===== config.mk =====
export PLATFORM = asap7
export DESIGN_NAME = seq_detector_param
export DESIGN_NICKNAME = d
export VERILOG_FILES = /design/src/rtl/seq_det_pkg.sv /design/src/rtl/seq_det_history.sv /design/src/rtl/seq_detector_param.sv
export SDC_FILE = /design/constraint.sdc
export NUM_CORES = 1
export LEC_CHECK = 0
export ABC_AREA = 0
export CORE_MARGIN = 1.5
export CORE_UTILIZATION = 45
export CORNER = BC
export CTS_CLUSTER_DIAMETER = 40
export CTS_CLUSTER_SIZE = 24
export DETAILED_ROUTE_END_ITERATION = 7
export DONT_BUFFER_PORTS = 1
export GPL_ROUTABILITY_DRIVEN = 0
export PLACE_DENSITY_LB_ADDON = 0.15
export SLEW_MARGIN = 20
export SYNTH_ARGS = -nofsm -noshare
export SYNTH_HDL_FRONTEND = slang
export SYNTH_SLANG_ARGS = --single-unit

===== constraint.sdc =====
# times in ps, capacitances in fF
create_clock -name clk -period 620 [get_ports clk]
set_input_delay 31 -clock clk [delete_from_list [all_inputs] [get_ports clk]]
set_output_delay 31 -clock clk [all_outputs]
set_load 1 [all_outputs]

===== src/rtl/seq_det_pkg.sv =====
// Shared types and helpers for the parametrised serial pattern detector.
package seq_det_pkg;

  // Control FSM states
  typedef enum logic [1:0] {
    IDLE = 2'd0,
    RUN  = 2'd1,
    ERR  = 2'd2
  } state_e;

  // Widest pattern / length field any instance may use; the config container is sized for it
  localparam int unsigned PAT_MAX_W = 32;
  localparam int unsigned LEN_MAX_W = 6;

  // Width needed to hold a pattern length of 0..pat_w
  function automatic int unsigned len_w(input int unsigned pat_w);
    return $clog2(pat_w + 1);
  endfunction

  // Latched run-time configuration
  typedef struct packed {
    logic [PAT_MAX_W-1:0] pattern;
    logic [LEN_MAX_W-1:0] len;
    logic                 overlap;
    logic                 mealy;
  } seq_cfg_t;

endpackage


===== src/rtl/seq_det_history.sv =====
// History shift register, fill counter and length-masked pattern compare.
//   clk, reset   : clock, synchronous active-high reset
//   clear        : drop history and fill (config reload)
//   shift_en     : accept sample a this cycle
//   a            : serial data bit
//   overlap      : keep history after a hit
//   len, pattern : active pattern length and pattern (bit [len-1] oldest)
//   hit_next     : this cycle's accepted sample completes the pattern
module seq_det_history #(
  parameter int unsigned PAT_W = 8,
  parameter int unsigned LEN_W = 4
) (
  input  logic             clk,
  input  logic             reset,
  input  logic             clear,
  input  logic             shift_en,
  input  logic             a,
  input  logic             overlap,
  input  logic [LEN_W-1:0] len,
  input  logic [PAT_W-1:0] pattern,
  output logic             hit_next
);

  logic [PAT_W-1:0] hist;
  logic [PAT_W-1:0] hist_next;
  logic [PAT_W-1:0] mask;
  logic [LEN_W-1:0] fill;
  logic [LEN_W-1:0] fill_inc;

  // Newest bit enters at bit 0
  assign hist_next = {hist[PAT_W-2:0], a};

  // Fill saturates at the pattern length
  assign fill_inc = (fill >= len) ? len : fill + LEN_W'(1);

  // Only the low len bits take part in the compare
  always_comb begin
    mask = '0;
    for (int i = 0; i < int'(PAT_W); i++) begin
      mask[i] = (LEN_W'(i) < len);
    end
  end

  assign hit_next = shift_en && (fill_inc == len) &&
                    (((hist_next ^ pattern) & mask) == '0);

  // Non-overlapping mode restarts the fill after a hit so len fresh bits are needed
  always_ff @(posedge clk) begin
    if (reset || clear) begin
      hist <= '0;
      fill <= '0;
    end else if (shift_en) begin
      hist <= hist_next;
      fill <= (hit_next && !overlap) ? '0 : fill_inc;
    end
  end

endmodule


===== src/rtl/seq_detector_param.sv =====
// Parametrised serial bit-pattern detector with run-time pattern, overlap
// and Mealy/Moore output selection, plus a saturating match counter.
//   clk, reset   : clock, synchronous active-high reset
//   cfg_load     : strobe latching cfg_* and clearing history/counter
//   cfg_pattern  : pattern, bit [cfg_len-1] received first
//   cfg_len      : pattern length, legal 1..PAT_W
//   cfg_overlap  : allow overlapping matches
//   cfg_mealy    : 1 = Mealy output timing, 0 = Moore
//   valid, a     : qualified serial bit stream
//   match        : detection output (combinational in Mealy mode)
//   match_count  : saturating hit count since last clear
//   cfg_err      : last cfg_load had an illegal length
//   active       : detector is running
module seq_detector_param
  import seq_det_pkg::*;
#(
  parameter int unsigned PAT_W = 8,
  parameter int unsigned CNT_W = 8,
  parameter int unsigned LEN_W = len_w(PAT_W)
) (
  input  logic             clk,
  input  logic             reset,
  input  logic             cfg_load,
  input  logic [PAT_W-1:0] cfg_pattern,
  input  logic [LEN_W-1:0] cfg_len,
  input  logic             cfg_overlap,
  input  logic             cfg_mealy,
  input  logic             valid,
  input  logic             a,
  output logic             match,
  output logic [CNT_W-1:0] match_count,
  output logic             cfg_err,
  output logic             active
);

  localparam logic [CNT_W-1:0] CNT_MAX = {CNT_W{1'b1}};

  // Parameter sanity
  if (PAT_W < 2 || PAT_W > PAT_MAX_W || LEN_W > LEN_MAX_W) begin : g_bad_param
    $error("seq_detector_param: unsupported PAT_W");
  end

  state_e   state;
  state_e   state_next;
  seq_cfg_t cfg_q;
  logic     cfg_legal_c;
  logic     shift_en;
  logic     hit_next;
  logic     moore_flag;
  logic     unused_cfg;

  assign cfg_legal_c = (cfg_len != '0) && (cfg_len <= LEN_W'(PAT_W));

  // cfg_load wins over a coincident sample
  assign shift_en = (state == RUN) && valid && !cfg_load;

  // Upper container bits stay zero for narrow instances
  assign unused_cfg = ^cfg_q;

  seq_det_history #(
    .PAT_W (PAT_W),
    .LEN_W (LEN_W)
  ) u_history (
    .clk      (clk),
    .reset    (reset),
    .clear    (cfg_load),
    .shift_en (shift_en),
    .a        (a),
    .overlap  (cfg_q.overlap),
    .len      (cfg_q.len[LEN_W-1:0]),
    .pattern  (cfg_q.pattern[PAT_W-1:0]),
    .hit_next (hit_next)
  );

  // State register
  always_ff @(posedge clk) begin
    if (reset) begin
      state <= IDLE;
    end else begin
      state <= state_next;
    end
  end

  // Next state: only cfg_load moves the FSM
  always_comb begin
    state_next = state;
    if (cfg_load) begin
      state_next = cfg_legal_c ? RUN : ERR;
    end
  end

  // Output decode: match only while running, timing per latched mode
  always_comb begin
    match = 1'b0;
    if (state == RUN) begin
      match = cfg_q.mealy ? hit_next : moore_flag;
    end
  end

  // Config latch, Moore flag, counter and status registers
  always_ff @(posedge clk) begin
    if (reset) begin
      cfg_q       <= '0;
      moore_flag  <= 1'b0;
      match_count <= '0;
      cfg_err     <= 1'b0;
      active      <= 1'b0;
    end else begin
      active <= (state_next == RUN);
      if (cfg_load) begin
        cfg_q.pattern <= PAT_MAX_W'(cfg_pattern);
        cfg_q.len     <= LEN_MAX_W'(cfg_len);
        cfg_q.overlap <= cfg_overlap;
        cfg_q.mealy   <= cfg_mealy;
        moore_flag    <= 1'b0;
        match_count   <= '0;
        cfg_err       <= !cfg_legal_c;
      end else if (shift_en) begin
        moore_flag <= hit_next;
        if (hit_next && (match_count != CNT_MAX)) begin
          match_count <= match_count + CNT_W'(1);
        end
      end
    end
  end

endmodule

======== After elaboration in Yosys (flattened, before gate mapping) ========
Cells that the tools add are included.
storage, ports and cells
  word-level logic and storage cells ...... 50
  output and inout bits ................... 11
  bits of input ports ..................... 19
  flip-flop bits (word level) ............. 38
cells by class
  multiplexer cells ....................... 6
  bitwise gates (word level) .............. 2
  $add $sub $neg .......................... 2
  reduce and logical (&&, ||, !) cells .... 15
  equal/unequal tests ..................... 4
  $lt $le $gt $ge ......................... 10
operator list
  kind                                                                         number
  3-bit by 4-bit less-than comparator with 1-bit output, first input constant  4
  8-bit by 1-bit adder with 8-bit output, second input constant                1
  8-bit AND                                                                    1
  8-bit logical NOT                                                            1
  1-bit by 4-bit less-than comparator with 1-bit output, first input constant  2
  2-bit by 4-bit less-than comparator with 1-bit output, first input constant  2
  4-bit two-way mux                                                            2
  8-bit != test, second input constant                                         1
  8-bit XOR                                                                    1
  1-bit logical AND                                                            7
  4-bit by 1-bit adder with 4-bit output, second input constant                1
  2-bit by 1-bit == test with 1-bit output, second input constant              2
  4-bit == test                                                                1
  4-bit greater-or-equal comparator                                            1
  4-bit less-or-equal comparator, second input constant                        1
  2-bit two-way mux                                                            2
  4-bit nonzero test                                                           1
  1-bit logical NOT                                                            3
  1-bit two-way mux                                                            2
  2-bit AND reduction                                                          1
  2-bit OR reduction                                                           1
  1-bit logical OR                                                             1

======== Depth between registers and ports, before layout ========
  depth in word-level cells ............... 7
  mapped depth ............................ 9
  gate-level depth less buffers ........... 7

======== Cells and area by module ========
From an unflattened synthesis, not the netlist that was laid out.
second synthesis, totals
  cell total of the unflattened synthesis .. 234
  area, all modules ....................... 30.151 um^2
modules (own cells, without submodules)
  module              sequential area each (um^2)  cells each  instances  area each (um^2)
  seq_detector_param  7.873                        138         1          17.554
  seq_det_history     3.208                        96          1          12.597

======== Least setup slack after synthesis ========
Ideal clock, no wire load.
  kind .................................... flip-flop to output port
  start ................................... reg, netlist name cfg_q[4]
  end ..................................... out match
  data arrival time ....................... 196.8 ps
  path buffers ............................ 2
  setup slack ............................. 392.2 ps
  cell stages (with the launch flop) ...... 10
  path through ............................ DFFHQNx1 BUFx6f AND4x1 INVx1 AO32x1 OR5x1 OR2x6 BUFx12f OAI21x1 AND3x1
on the way
  word-level cells in the longest chain between the ends .. 7
RTL lines
  what                               line                      RTL
  4-bit greater-or-equal comparator  seq_det_history.sv:34     assign fill_inc = (fill >= len) ? len : fill + LEN_W'(1);
  4-bit two-way mux                  seq_det_history.sv:34
  4-bit == test                      seq_det_history.sv:44     assign hit_next = shift_en && (fill_inc == len) &&
  1-bit logical AND                  seq_det_history.sv:44
  1-bit logical AND (*)              seq_det_history.sv:44
  1-bit two-way mux (*)              seq_detector_param.sv:96  match = cfg_q.mealy ? hit_next : moore_flag;
  1-bit two-way mux (*)              seq_detector_param.sv:95  if (state == RUN) begin
  end: declaration                   seq_detector_param.sv:30  output logic match,
Every way passes the cells marked *; elsewhere a longest branch is shown, timed or not.

======== Worst setup path in the final report ========
  start ................................... reg state[1]
  end ..................................... out match
on the way
  word-level cells in the longest chain between the ends .. 7
RTL lines
  what                                          line                                                RTL
  start: declaration                            seq_detector_param.sv:43                            state_e state;
  start signal: assignment                      seq_detector_param.sv:80                            state <= state_next;
  2-bit by 1-bit == test with 1-bit output (*)  seq_detector_param.sv:55, seq_detector_param.sv:95
  1-bit logical AND (2 in series)               seq_detector_param.sv:55                            assign shift_en = (state == RUN) && valid && !cfg_load;
  1-bit logical AND (2 in series)               seq_det_history.sv:44
  1-bit two-way mux                             seq_detector_param.sv:96
  1-bit two-way mux (*)                         seq_detector_param.sv:95
Marks and branches as above.

==> metrics <==
outcome completed; DRT Wirelength 518 microns; io pins 30; die height 11.2 microns; Die Area 125 sq um; # Max-Cap Violations 0; crit path to match; Slew HR around 62%; register area share after synthesis between 30 and 40%; P per Cell Area between 6000 and 7000 nW/um^2; Switching Share 23.6%; CP Max Fanout 21; pre-CTS setup slack around 360 ps; Finished Cell Area about 33 sq um; Leak slightly below 20 nW; worst setup margin approximately 310 ps; RSZ-0062 raised after global routing false; # Post-CTS Setup Buffers 0; crit path time final 306 ps; P_sw between 0.00004 and 0.00005 W; Syn Inst Count between 200 and 250; worst reg-to-reg setup slack 359 ps; syn avg cell area ~0.13 sq um; CTS clock-pin slew for the worst setup and hold paths between 20 and 30 ps; # port buffers 0; post-placement cell count roughly 270; commonest non-fill, non-tap cell in the layout DFFHQNx1; drt wl/cell between 1.5 and 2 microns; most frequent cells in the layout DFFHQNx1 (38), OA211x2 (30), INVx1 (29); root buf cell BUFx2; WS Path Type reg2out; Cell Area, Placed approximately 30 sq um; Fill cells ~330; Clk Latency, worst-skew pair ~40 ps; Clock Power Share 38.8%; Register-to-Register Path Depth 6; DRC 0; Seq cells post-synth 38; clk buf depth 2; Fin Setup TNS 0 ps; Placeable Area 63.4 sq um; CTS H-Tree Depth 2; Via density a little under 7; Worst Tran Pin Value ~120 ps; total track usage just over 5%; skew final ~4.2 ps; clock buffer count from CTS 5; period utilization 49.3%; pin count of the biggest net entering global routing 29; Crit. End Element primary output; Unique masters post-synth 32; worst r2r dst u_history.fill[0]$_SDFFE_PP0P_; part of the power in registers 48.4%; initial core utilization ~47%; Ys Warns 1; post-DP HPWL about 380 microns; drt first pass iters 3; Peak Freq between 3 and 4 GHz; Die X between 10 and 15 microns; WP data required between 500 and 600 ps; Non-Filler Instances 300; CTS tree built; ANT cells 0; clk sink count 38; gr ovfl total 0; Hold Fails Final Rpt 0; Slew Viols, Final 0; Main synth FF type DFFHQNx1; Final Util 51.3%; Syn-to-layout area delta 8.56%; post-synthesis async set-or-reset flop share 0%; first-pass GRT wire length 845 microns; Initial DRC Count 52; logic gate share of total power about an eighth; cell internal pwr 0.000157 W; maximum vdd drop about 1.4 mV; HP Class in2reg; Cell Rows 29; Final ANT Viol Nets 0; Worst R2R Start state[1]$_SDFF_PP0_; number of global-route vias before repair about 1.8k; CP Launch Point state[1]$_SDFF_PP0_; vias 2,027; ratio of cells with drive above 1 in the final layout roughly 38%; Nets 260; CP Data Arrival Time between 200 and 300 ps; Syn Std Cell Area around 30 sq um; Critical Path Source Type flip-flop; syn_nets 249; Finish-stage setup viols 0
-- layout make-up --
type                            instances  area (sq um)  area share [%]
Multi-Input combinational cell        146          15.8            48.6
Sequential cell                        38          11.1            34.1
Tap cell                               58          1.69            5.20
Inverter                               32          1.49            4.57
Timing Repair Buffer                   18          1.31            4.03
Clock buffer                            8          1.15            3.54
-- cells by family (layout without fill, tap and decap cells) --
| kind of cell | after synthesis | after routing | synth area share (%) |
|---|---|---|---|
| buffers and inverters | 46 | 58 | 10.3 |
| AOI/OAI and AO/OA | 64 | 64 | 24.9 |
| DFF | 38 | 38 | 37.0 |
| and+or+nand+nor | 71 | 71 | 21.9 |
| xor gates and xnor gates | 11 | 11 | 5.89 |
-- worst min-delay path by stage --
stage / to / start / slack (ps) / cells after the start
2_1_floorplan: state[0]$_SDFF_PP0_ / reset / 29 / 1
3_3_place_gp: state[0]$_SDFF_PP0_ / reset / 30 / 1
3_5_place_dp: state[0]$_SDFF_PP0_ / reset / 30 / 1
4_1_cts: active$_SDFF_PP0_ / cfg_load / 6 / 3
5_1_grt: active$_SDFF_PP0_ / cfg_load / 5 / 3
6_report: active$_SDFF_PP0_ / cfg_load / 6 / 3
-- power by group through the flow --
stage               Sequential, W  Combinational [W]  Clock (W)
floorplan                0.000101          0.0000262          0
global placement         0.000103          0.0000236          0
detailed placement       0.000103          0.0000236          0
CTS                     0.0000996          0.0000264  0.0000805
global route            0.0000999          0.0000275  0.0000835
finish                  0.0000995          0.0000264  0.0000799
-- timing repair --
action	4_1_cts	5_1_grt
hold endpoints to repair	21	0
hold buffers	18	0
resized for setup	0	0
-- synth_stat cells (6+ instances only) --
cell type | count | area share (%)
BUFx2 | 7 | 1.7
NAND2x1 | 25 | 7.3
OA21x2 | 6 | 2.0
DFFHQNx1 | 38 | 37
AND2x2 | 8 | 2.3
INVx1 | 29 | 4.2
AO21x1 | 6 | 1.8
NOR2x1 | 7 | 2.0
XNOR2x2 | 9 | 4.8
OAI21x1 | 8 | 3.1
OA211x2 | 30 | 12
OR3x1 | 9 | 2.6
-- critical path, cell delays in order (launching register included) --
cell and delay, ps:
DFFHQNx1 43, INVx1 13, OR4x1 69, OR5x1 48
OR2x6 27, OAI21x1 10, AND3x1 20
-- metrics by stage --
step	hold WS (ps)	total power [W]
after global placement	29.9	0.000127
after CTS	5.90	0.000206
final	5.71	0.000206
after detailed placement	29.9	0.000127
after floorplan	28.6	0.000127
after global routing	4.93	0.000211
-- state kept, by name (all words and copies together), names as in the netlist --
register / count
moore_flag: 1
state: 2
u_history.hist: 7
active: 1
cfg_err: 1
u_history.fill: 4
match_count: 8
cfg_q: 14
-- routing by layer --
| layer | part of all wire [%] | global-route usage, % | wire length [microns] |
|---|---|---|---|
| M7 | 0 | 0 | 0 |
| M6 | 0 | 0 | 0 |
| M4 | 9.1 | 2.66 | 47 |
| M2 | 43 | 11.9 | 221 |
| M3 | 44 | 9.34 | 230 |
| M5 | 3.5 | 1.54 | 18 |
(Power assumes the default switching activity.)
